--- src/rtl/bky_unload_fsm.sv ---
// bky_unload_fsm -- Buckeye chain readback sequencer.
// Shifts the configuration chain out through SDI (MSB first), packs WORD_W
// bits per word and writes NWORDS words into the readback FIFO. It waits at
// word boundaries while the FIFO reports FULL.
// All registers update on the falling edge of CLK. RST is asynchronous and
// active-high.
// Optional build macro BKY_UNLOAD_TMR_EN triplicates every register and
// majority-votes the copies. Each copy is reloaded from the voted value, so a
// single upset copy is scrubbed on the next edge.
module bky_unload_fsm #(
   parameter int WORD_W = 16,
   parameter int NWORDS = 18
) (
   input  logic              CLK,
   input  logic              RST,
   input  logic              START,
   input  logic              SDI,
   input  logic              FULL,
   output logic              SHFT_ENA,
   output logic              WRENA,
   output logic [WORD_W-1:0] DOUT,
   output logic              DONE
);

   localparam int BCNT_W = $clog2(WORD_W);
   localparam int WCNT_W = $clog2(NWORDS + 1);

   typedef enum logic [2:0] {
      S_IDLE     = 3'd0,
      S_WAIT     = 3'd1,
      S_SHIFT    = 3'd2,
      S_WRITE    = 3'd3,
      S_SET_DONE = 3'd4
   } state_t;

   // Complete register set of the block. Outputs are registered copies that
   // are decoded from the next state, so no output is glitch-prone.
   typedef struct packed {
      state_t              state;
      logic [BCNT_W-1:0]   bcnt;
      logic [WCNT_W-1:0]   wcnt;
      logic [WORD_W-1:0]   sreg;
      logic [WORD_W-1:0]   dout;
      logic                shft_ena;
      logic                wrena;
      logic                done;
   } regs_t;

   regs_t cur;   // current (voted, when triplicated) register value
   regs_t nxt;   // next register value

   // Next-state and next-output computation from the current register set
   always_comb begin
      nxt          = cur;
      nxt.shft_ena = 1'b0;
      nxt.wrena    = 1'b0;
      nxt.done     = 1'b0;
      case (cur.state)
         S_IDLE: begin
            nxt.bcnt = '0;
            nxt.wcnt = '0;
            if (START) begin
               nxt.state = FULL ? S_WAIT : S_SHIFT;
            end
         end
         S_WAIT: begin
            if (!FULL) begin
               nxt.state = S_SHIFT;
            end
         end
         S_SHIFT: begin
            nxt.sreg = {cur.sreg[WORD_W-2:0], SDI};
            if (cur.bcnt == BCNT_W'(WORD_W - 1)) begin
               // Last bit of the word: publish it and go write it out.
               nxt.dout  = {cur.sreg[WORD_W-2:0], SDI};
               nxt.bcnt  = '0;
               nxt.wcnt  = cur.wcnt + WCNT_W'(1);
               nxt.state = S_WRITE;
            end else begin
               nxt.bcnt = cur.bcnt + BCNT_W'(1);
            end
         end
         S_WRITE: begin
            if (cur.wcnt == WCNT_W'(NWORDS)) begin
               nxt.state = S_SET_DONE;
            end else if (FULL) begin
               nxt.state = S_WAIT;
            end else begin
               nxt.state = S_SHIFT;
            end
         end
         S_SET_DONE: begin
            if (!START) begin
               nxt.state = S_IDLE;
            end
         end
         default: begin
            nxt.state = S_IDLE;
         end
      endcase
      nxt.shft_ena = (nxt.state == S_SHIFT);
      nxt.wrena    = (nxt.state == S_WRITE);
      nxt.done     = (nxt.state == S_SET_DONE);
   end

`ifdef BKY_UNLOAD_TMR_EN
   (* keep = "true", preserve = "true" *) regs_t copy_a;
   (* keep = "true", preserve = "true" *) regs_t copy_b;
   (* keep = "true", preserve = "true" *) regs_t copy_c;
   (* keep = "true", preserve = "true" *) logic [$bits(regs_t)-1:0] voted;

   // Three register copies, each reloaded from the voted next value
   always_ff @(negedge CLK or posedge RST) begin
      if (RST) begin
         copy_a <= '0;
         copy_b <= '0;
         copy_c <= '0;
      end else begin
         copy_a <= nxt;
         copy_b <= nxt;
         copy_c <= nxt;
      end
   end

   // Bitwise majority of the three copies drives both logic and outputs
   always_comb begin
      voted = (copy_a & copy_b) | (copy_a & copy_c) | (copy_b & copy_c);
      cur   = regs_t'(voted);
   end
`else
   regs_t regs;

   // Single register copy
   always_ff @(negedge CLK or posedge RST) begin
      if (RST) begin
         regs <= '0;
      end else begin
         regs <= nxt;
      end
   end

   assign cur = regs;
`endif

   assign SHFT_ENA = cur.shft_ena;
   assign WRENA    = cur.wrena;
   assign DONE     = cur.done;
   assign DOUT     = cur.dout;

endmodule

--- config.mk ---
export PLATFORM = asap7
export DESIGN_NAME = bky_unload_fsm
export DESIGN_NICKNAME = d
export VERILOG_FILES = /design/src/rtl/bky_unload_fsm.sv
export SDC_FILE = /design/constraint.sdc
export NUM_CORES = 1
export LEC_CHECK = 0
export BUFFER_PORTS_ARGS = -buffer_cell BUFx4_ASAP7_75t_R
export CAP_MARGIN = 20
export CORE_UTILIZATION = 51
export CORNER = TC
export CTS_CLUSTER_DIAMETER = 40
export DETAILED_ROUTE_END_ITERATION = 10
export PLACE_DENSITY = 0.72
export RECOVER_POWER = 25
export SYNTH_ARGS = -nofsm -noshare
export SYNTH_HDL_FRONTEND = slang
export SYNTH_SLANG_ARGS = --single-unit
--- constraint.sdc ---
# times in ps, capacitances in fF
create_clock -name CLK -period 317 [get_ports CLK]
set_input_delay 15.85 -clock CLK [delete_from_list [all_inputs] [get_ports CLK]]
set_output_delay 15.85 -clock CLK [all_outputs]
set_load 5 [all_outputs]
==> flow_summary.toml, run 1 <==
[status]
status = "complete, but fails checks"
violations = "setup timing"

[final_layout]
fin_nets = 323
syn2layout_area_growth_pct = 27.5
seqCellArea_um2 = 17.1
n_antenna_cell = 0
post-route-util = 0.682
layout-drive-gt1-share = 0.248
final_cell_mix = "INVx1, DFFASRHQNx1, TIEHIx1"
multi_input_area_um2 = 10.9
layoutNonFillerInstCount = 375
n_fill_cell = 340
final_common_cell = "INVx1"

[worst_setup_path]
cp_max_fo = 2
critPathMaxStageDelay_ps = 65
cpMaxStageDelayCell = "DFFASRHQNx1"
crit_arrival_ps = 334
cp_top_family = "flip-flops"
worstSetupStartpointType = "flop"
cp_cell_sequence = "INVx2 -> BUFx6f"
path_buf_inv = 2
r2r-start = "cur[42]"
critPathLaunch = "DONE"
crit_type = "reg2out"
cp_data_required_time_ps = 301
crit_path_end_kind = "output pin"

[yosys]
yosysSeqAreaShare = 0.543
synth_area_um2 = 31.4
synth_comb_area_leader = "compound AO/OA/AOI/OAI gates"
synth-simple-area-share = 0.157
synthXorXnorAreaFrac = 0
ys_warn_count = 1
synth.avg_cell_area_um2 = 0.151
ys_seq_elements = 45
synth_fa_ha_area_frac = 0
synth_compound_area_frac = 0.192
synthCells = 208
ys_types = 24

[drt]
drt-pass1-iter-count = 4
ant_nets = 0
drt_first_iter_violations = 14
via_count = 2113
finalWirelength_um = 497
avgRoutedWirePerCell_um = 1.33
via_per_inst = 5.63
drcViolationCount = 0

[global_route]
grt_start_max_net_pins = 24
track_usage = 0.0680
grt_pass1_wl_um = 862
grt_pass1_vias = 2054
overflow = 0

[min_path]
hold_path.class = "reg2reg"
worstHoldStart = "cur[22]"

[cts]
clock_path_buffers = 2
cts_root_buf = "BUFx2"
cts_tree = "built"
holdBufCountCts = 0
htree_levels = 2
cts_buffers = 5
clk_latency_ps = 75
clk_pin_slew_worst_paths_ps = 16
clock_sinks = 45

[power]
comb_power_share = 0.368
leakage_nw = 32.5
swShare = 0.433
switchingPower_w = 0.000276
intPower_w = 0.000361
p_total_w = 0.000638
p_clk_frac = 0.236
seqPwrFrac = 0.396
peakVddDrop_v = 0.00401
power_density_nw_per_um2 = 15900

[sta]
fin_ws_ps = -33.1
slew_headroom = 0.659
worst_slew_pin_slew_ps = 109
finalMaxSlewViolations = 0
finalSetupTns_ps = -519
setup_viol = 19
grt_setup_unrepaired = "yes"
hold_viol = 0
finalClockSkew_ps = 10.9

[floorplan]
core_area_um2 = 58.8
die_area_um2 = 97.0
die_y_um = 9.85
io_pins = 24
row_count = 28
die_w_um = 9.85
start_util = 0.535

[place]
dp.cells = 317
dp_hpwl_um = 344
finalWeightedCongestion = 0.508
port_buffers = 23

[job]
cap_viol_max_count = 0
power groups by stage:
stage / logic (W) / clock network (W) / registers, W
final: 0.000235 / 0.000151 / 0.000253
after global routing: 0.000247 / 0.000165 / 0.000257
after CTS: 0.000234 / 0.000152 / 0.000253
after detailed placement: 0.000219 / 0.0000330 / 0.000257
after global placement: 0.000217 / 0.0000330 / 0.000256
after floorplan: 0.000187 / 0.0000330 / 0.000252
timing repair:
item	CTS	global route
setup buffers	3	3
gates cloned	0	0
endpoints found under the hold margin	0	0
gates resized for setup	39	0
endpoints found under the setup margin	19	19
metrics by stage:
step	area, um^2	setup WS, ps	hold WS [ps]
3_5_place_dp	36.3	31.1	60.7
2_1_floorplan	33.4	32.8	58.8
6_report	40.1	-33.1	55.9
3_3_place_gp	36.3	31.6	60.5
4_1_cts	39.9	-32.4	57.1
5_1_grt	40.1	-43.0	57.3
routing by layer:
layer | track usage | wire length, um
M7 | 0 | 0
M4 | 0.0329 | 50
M3 | 0.134 | 257
M2 | 0.131 | 169
M5 | 0.0364 | 20
M6 | 0 | 0
final cells by class:
| class | instances | area share |
|---|---|---|
| clock buffer | 5 | 0.00910 |
| clock inverter | 48 | 0.0553 |
| inverter | 27 | 0.0309 |
| multi-input combinational | 109 | 0.273 |
| sequential | 45 | 0.426 |
| tap | 56 | 0.0408 |
| tie | 45 | 0.0491 |
| timing repair buffer | 40 | 0.116 |
synthesized netlist by cell type:
cell         count  area (um^2)
AO22x1           1        0.131
AND2x2          17         1.49
OAI21x1          4        0.467
AOI21x1         29         3.38
BUFx2           21         1.53
OA21x2           6        0.612
AO32x1           2        0.233
AO221x1          1        0.146
INVx1           27         1.18
INVx4            1       0.0875
DFFASRHQNx1     45         17.1
OA211x2          3        0.350
OR4x2            1        0.117
OR4x1            2        0.204
AND3x1          14         1.22
OR5x1            1        0.117
OR3x1            6        0.525
TIEHIx1          1       0.0437
NAND2x1          6        0.525
NOR2x1           4        0.350
AO21x1           8        0.700
BUFx6f           4        0.583
AND4x1           2        0.204
OR2x2            2        0.175
registers in the layout (all words and copies together), names as in the netlist:
register,cells
cur,26
WRENA,1
DONE,1
SHFT_ENA,1
DOUT,16
kinds of logic after synthesis:
logic type	count (synthesis)
AO/OA/AOI/OAI	54
other	1
AND/OR/NAND/NOR	55
flip-flops	45
buffers and inverters	53
final timing paths:
path | cells past startpoint | slack [ps] | endpoint
worst min register to register | 1 | 56 | DOUT[4]
worst max-delay path | 2 | -33 | DONE
worst min-delay path | 1 | 56 | DOUT[4]
worst max register to register | 5 | 34 | DOUT[7]
max in group asynchronous | 3 | 76 | DOUT[6]
min in group asynchronous | 2 | 131 | DOUT[11]
(Power assumes the default switching activity.)
==> inputs of run 2 (changes only) <==
--- a/config.mk
+++ b/config.mk
@@ -7,11 +7,10 @@
 export LEC_CHECK = 0
 export BUFFER_PORTS_ARGS = -buffer_cell BUFx4_ASAP7_75t_R
 export CAP_MARGIN = 20
-export CORE_UTILIZATION = 51
+export CORE_UTILIZATION = 34
 export CORNER = TC
 export CTS_CLUSTER_DIAMETER = 40
 export DETAILED_ROUTE_END_ITERATION = 10
-export PLACE_DENSITY = 0.72
 export RECOVER_POWER = 25
 export SYNTH_ARGS = -nofsm -noshare
 export SYNTH_HDL_FRONTEND = slang
==> run 2 against run 1 <==
Net effect:
- first-iteration DRC count up 140%
- clock power up 6%
- the flow still finishes with violations (setup timing)
- sequential share of layout area down 0.35 points
- sequential power about the same
- power up 1.1%
==> flow_summary.toml, run 2 (synthesis results as in run 1) <==
[final_layout]
n_fill_cell = 486
final_cell_mix = "INVx1, DFFASRHQNx1, TIEHIx1"
post-route-util = 0.447
layout-drive-gt1-share = 0.238
final_common_cell = "INVx1"
syn2layout_area_growth_pct = 28.5
fin_nets = 319
largest_reg_flops = 26
n_antenna_cell = 0

[place]
port_buffers = 23
dp_hpwl_um = 347
finalWeightedCongestion = 0.514

[drt]
drt-pass1-iter-count = 3
drt_first_iter_violations = 33
via_per_inst = 5.50
ant_nets = 0
via_count = 2117
finalWirelength_um = 513
avgRoutedWirePerCell_um = 1.33
drcViolationCount = 0

[cts]
clk_pin_slew_worst_paths_ps = 17
clock_sinks = 45
clk_latency_ps = 79
holdBufCountCts = 0
cts_root_buf = "BUFx2"
cts_tree = "built"
clock_path_buffers = 2
cts_buffers = 5
htree_levels = 2

[worst_setup_path]
cp_top_family = "flip-flops"
cp_data_required_time_ps = 301
crit_type = "reg2out"
critPathMaxStageDelay_ps = 66
cp_cell_sequence = "INVx1 -> BUFx6f"
crit_arrival_ps = 340
cp_max_fo = 2
path_buf_inv = 2
crit_path_end_kind = "output pin"
worstSetupStartpointType = "flop"
cpMaxStageDelayCell = "DFFASRHQNx1"

[floorplan]
start_util = 0.348
core_area_um2 = 90.3
die_w_um = 11.6
row_count = 35
die_area_um2 = 135
io_pins = 24
die_y_um = 11.6

[power]
peakVddDrop_v = 0.00336
power_density_nw_per_um2 = 16000
leakage_nw = 31.8

[min_path]
hold_path.class = "reg2reg"

[sta]
finalMaxSlewViolations = 0
worst_slew_pin_slew_ps = 110
fin_ws_ps = -38.9
hold_viol = 0
finalClockSkew_ps = 12.1
grt_setup_unrepaired = "yes"
fin_hold_ws_ps = 57.7
slew_headroom = 0.655
setup_viol = 19

[global_route]
overflow = 0
grt_pass1_wl_um = 896
grt_pass1_vias = 2161
grt_start_max_net_pins = 26
track_usage = 0.0494

[job]
cap_viol_max_count = 0

[status]
violations = "setup timing"
status = "complete, but fails checks"
-- run 2: through the flow --
step                setup WS, ps  TNS [ps]  cell area (um^2)  cells  power (W)
floorplan                   32.8         0              33.4    252   0.000472
global placement            26.2         0              36.6    330   0.000508
detailed placement          21.9         0              36.6    330   0.000509
CTS                        -42.2      -600              40.6    385   0.000649
global route               -51.3      -779              40.4    385   0.000679
finish                     -38.9      -570              40.4    385   0.000645
-- run 2: area by class of cell --
class	instances	area, um^2	area share
Inverter	27	1.24	0.0307
Sequential cell	45	17.1	0.422
Clock buffer	5	0.365	0.00902
Clock inverter	48	2.49	0.0617
Multi-Input combinational cell	109	10.9	0.271
Tie cell	45	1.97	0.0487
Timing Repair Buffer	36	4.29	0.106
Tap cell	70	2.04	0.0505
-- run 2: timing repair --
item                       in CTS  in global routing
setup endpoints to repair      19                 19
gates resized for setup        39                  0
pin swaps                       0                  0
setup buffers                   3                  0
-- run 2: power breakdown --
group | switching [W] | total [W] | internal (W) | leakage, nW
Combinational | 0.000125 | 0.000233 | 0.000108 | 22.5
Clock | 0.000111 | 0.000160 | 0.0000483 | 1.87
Sequential | 0.0000466 | 0.000252 | 0.000206 | 7.38
Total | 0.000283 | 0.000645 | 0.000362 | 31.8
-- run 2: path summary, 6_finish.rpt --
path	start	endpoint	slack, ps	cells after the start
worst min-delay path	cur[29]	DOUT[11]	58	1
worst max-delay path	DOUT[11]	DOUT[11]	-39	2
worst max register to register	cur[42]	DOUT[0]	11	5
worst min register to register	cur[29]	DOUT[11]	58	1
min in group asynchronous	RST	cur[25]	139	3
max in group asynchronous	RST	cur[43]	135	3
-- run 2: layer usage --
layer  vias up  GRT usage  routed length [um]
M1         833          -                   -
M2        1150      0.102                 191
M3         102     0.0899                 248
M4          32     0.0284                  54
M5           0     0.0251                  19
M6           0          0                   0
M7           -          0                   0
-- run 2: worst register-to-register path, stage by stage (launching register included) --
cell	delay (ps)
DFFASRHQNx1	73
OR4x2	64
OR3x1	39
BUFx3	35
INVx4	35
OA21x2	36
==> inputs of run 3 (changes only) <==
--- a/config.mk
+++ b/config.mk
@@ -7,7 +7,7 @@
 export LEC_CHECK = 0
 export BUFFER_PORTS_ARGS = -buffer_cell BUFx4_ASAP7_75t_R
 export CAP_MARGIN = 20
-export CORE_UTILIZATION = 34
+export CORE_UTILIZATION = 33
 export CORNER = TC
 export CTS_CLUSTER_DIAMETER = 40
 export DETAILED_ROUTE_END_ITERATION = 10
==> run 3 against run 2 <==
Net effect:
- register-to-register slack gained 13 ps
- utilization shrank 0.24 points
- non-clock buffer count grew 2
- clock-buffer cell count grew 1
- worst hold slack lost 1.9 ps
- highest routed layer unchanged
- the run still ends with setup timing unresolved
- cell count grew 0.52%
- via count grew 1.8%
- flip-flop and latch count is the same
- final area grew 1.2%
- largest power group unchanged
- first-iteration DRC count grew 150%
==> flow_summary.toml, run 3 (synthesis results as in run 1) <==
[status]
status = "complete, but fails checks"
violations = "setup timing"

[cts]
clk_latency_ps = 75
htree_levels = 2
clock_sinks = 45
cts_buffers = 5
clk_pin_slew_worst_paths_ps = 16
cts_tree = "built"
clock_path_buffers = 2
holdBufCountCts = 0
cts_root_buf = "BUFx2"

[worst_setup_path]
worstSetupStartpointType = "flop"
path_buf_inv = 2
r2r_end = "DOUT[0]"
cp_data_required_time_ps = 301
cp_top_family = "flip-flops"
crit_type = "reg2out"
critPathMaxStageDelay_ps = 61
crit_arrival_ps = 333
reg2reg_depth = 5
crit_path_end_kind = "output pin"
cp_max_fo = 2
cpMaxStageDelayCell = "DFFASRHQNx1"
r2r-start = "cur[41]"
cp_cell_sequence = "INVx1 -> BUFx6f"
reg2reg_slack_ps = 24

[drt]
via_per_inst = 5.57
avgRoutedWirePerCell_um = 1.40
ant_nets = 0
drt-pass1-iter-count = 3
via_count = 2155
drt_first_iter_violations = 81
finalWirelength_um = 542
drcViolationCount = 0

[sta]
hold_viol = 0
slew_headroom = 0.376
fin_ws_ps = -31.6
finalMaxSlewViolations = 0
grt_setup_unrepaired = "yes"
setup_viol = 19
fin_hold_ws_ps = 55.9
worst_slew_pin_slew_ps = 200
finalClockSkew_ps = 9.53

[final_layout]
final_cell_mix = "INVx1, DFFASRHQNx1, TIEHIx1"
largest_reg_flops = 26
final_cell_area_um2 = 40.9
n_fill_cell = 525
layout-drive-gt1-share = 0.240
syn2layout_area_growth_pct = 30.0
final_common_cell = "INVx1"
seqCellArea_um2 = 17.1
n_antenna_cell = 0
multi_input_area_um2 = 10.9
fin_nets = 321

[floorplan]
start_util = 0.342
die_w_um = 11.8
row_count = 35
die_y_um = 11.8
core_area_um2 = 91.9
die_area_um2 = 138
io_pins = 24

[min_path]
hold_path_end = "DOUT[4]"
worstHoldStart = "cur[22]"
holdPathStages = 1
hold_path.class = "reg2reg"

[place]
finalWeightedCongestion = 0.512
port_buffers = 23
dp_hpwl_um = 363
place_ws_ps = 32.4
post_dp_cell_area_um2 = 36.7

[power]
leakage_nw = 32.8
power_density_nw_per_um2 = 16400
peakVddDrop_v = 0.00464

[global_route]
overflow = 0
grt_pass1_vias = 2136
grt_pass1_wl_um = 893
track_usage = 0.0502
grt_start_max_net_pins = 46

[job]
cap_viol_max_count = 0
## run 3: cell count changes in the layout (fill, tap and decap cells not counted), sizes merged
cell  change
BUF       +3
INV       -1
## run 3: power by group
group | internal [W] | leakage [nW] | total (W) | switching (W)
clock | 0.0000754 | 2.38 | 0.000182 | 0.000106
combinational | 0.000109 | 23.0 | 0.000233 | 0.000124
sequential | 0.000206 | 7.38 | 0.000255 | 0.0000495
total | 0.000391 | 32.8 | 0.000670 | 0.000279
## run 3: metrics by stage
| stage | setup TNS (ps) | util | std cells | power [W] |
|---|---|---|---|---|
| 6_report | -537 | 0.445 | 387 | 0.000670 |
| 5_1_grt | -727 | 0.445 | 387 | 0.000704 |
| 4_1_cts | -563 | 0.445 | 386 | 0.000675 |
| 3_5_place_dp | 0 | 0.399 | 331 | 0.000512 |
| 3_3_place_gp | 0 | 0.399 | 331 | 0.000511 |
| 2_1_floorplan | 0 | - | 252 | 0.000472 |
## run 3: cell type report
class                           instances  area share
Tie cell                               45      0.0482
Sequential cell                        45       0.417
Inverter                               27      0.0303
Clock inverter                         47      0.0571
Timing Repair Buffer                   38       0.110
Clock buffer                            6      0.0196
Tap cell                               70      0.0499
Multi-Input combinational cell        109       0.268
## run 3: how the worst max path moves through the flow
stage / startpoint / to / slack, ps / cells after the start
finish: DOUT[15] / DOUT[15] / -32 / 2
floorplan: RST / DONE / 33 / 1
global placement: DONE / DONE / 32 / 2
detailed placement: DONE / DONE / 32 / 2
global route: DOUT[15] / DOUT[15] / -44 / 2
CTS: DOUT[11] / DOUT[11] / -33 / 2
## run 3: layer usage
metal / track usage / routed length [um]
M3: 0.0986 / 276
M2: 0.0926 / 186
M5: 0.0257 / 22
M4: 0.0313 / 56
M7: 0 / 0
M6: 0 / 0
## run 3: repair_timing
action,4_1_cts,5_1_grt
endpoints found under the setup margin,19,19
setup buffers,3,1
pin swaps,0,0
gates cloned,0,0
resized for setup,39,0
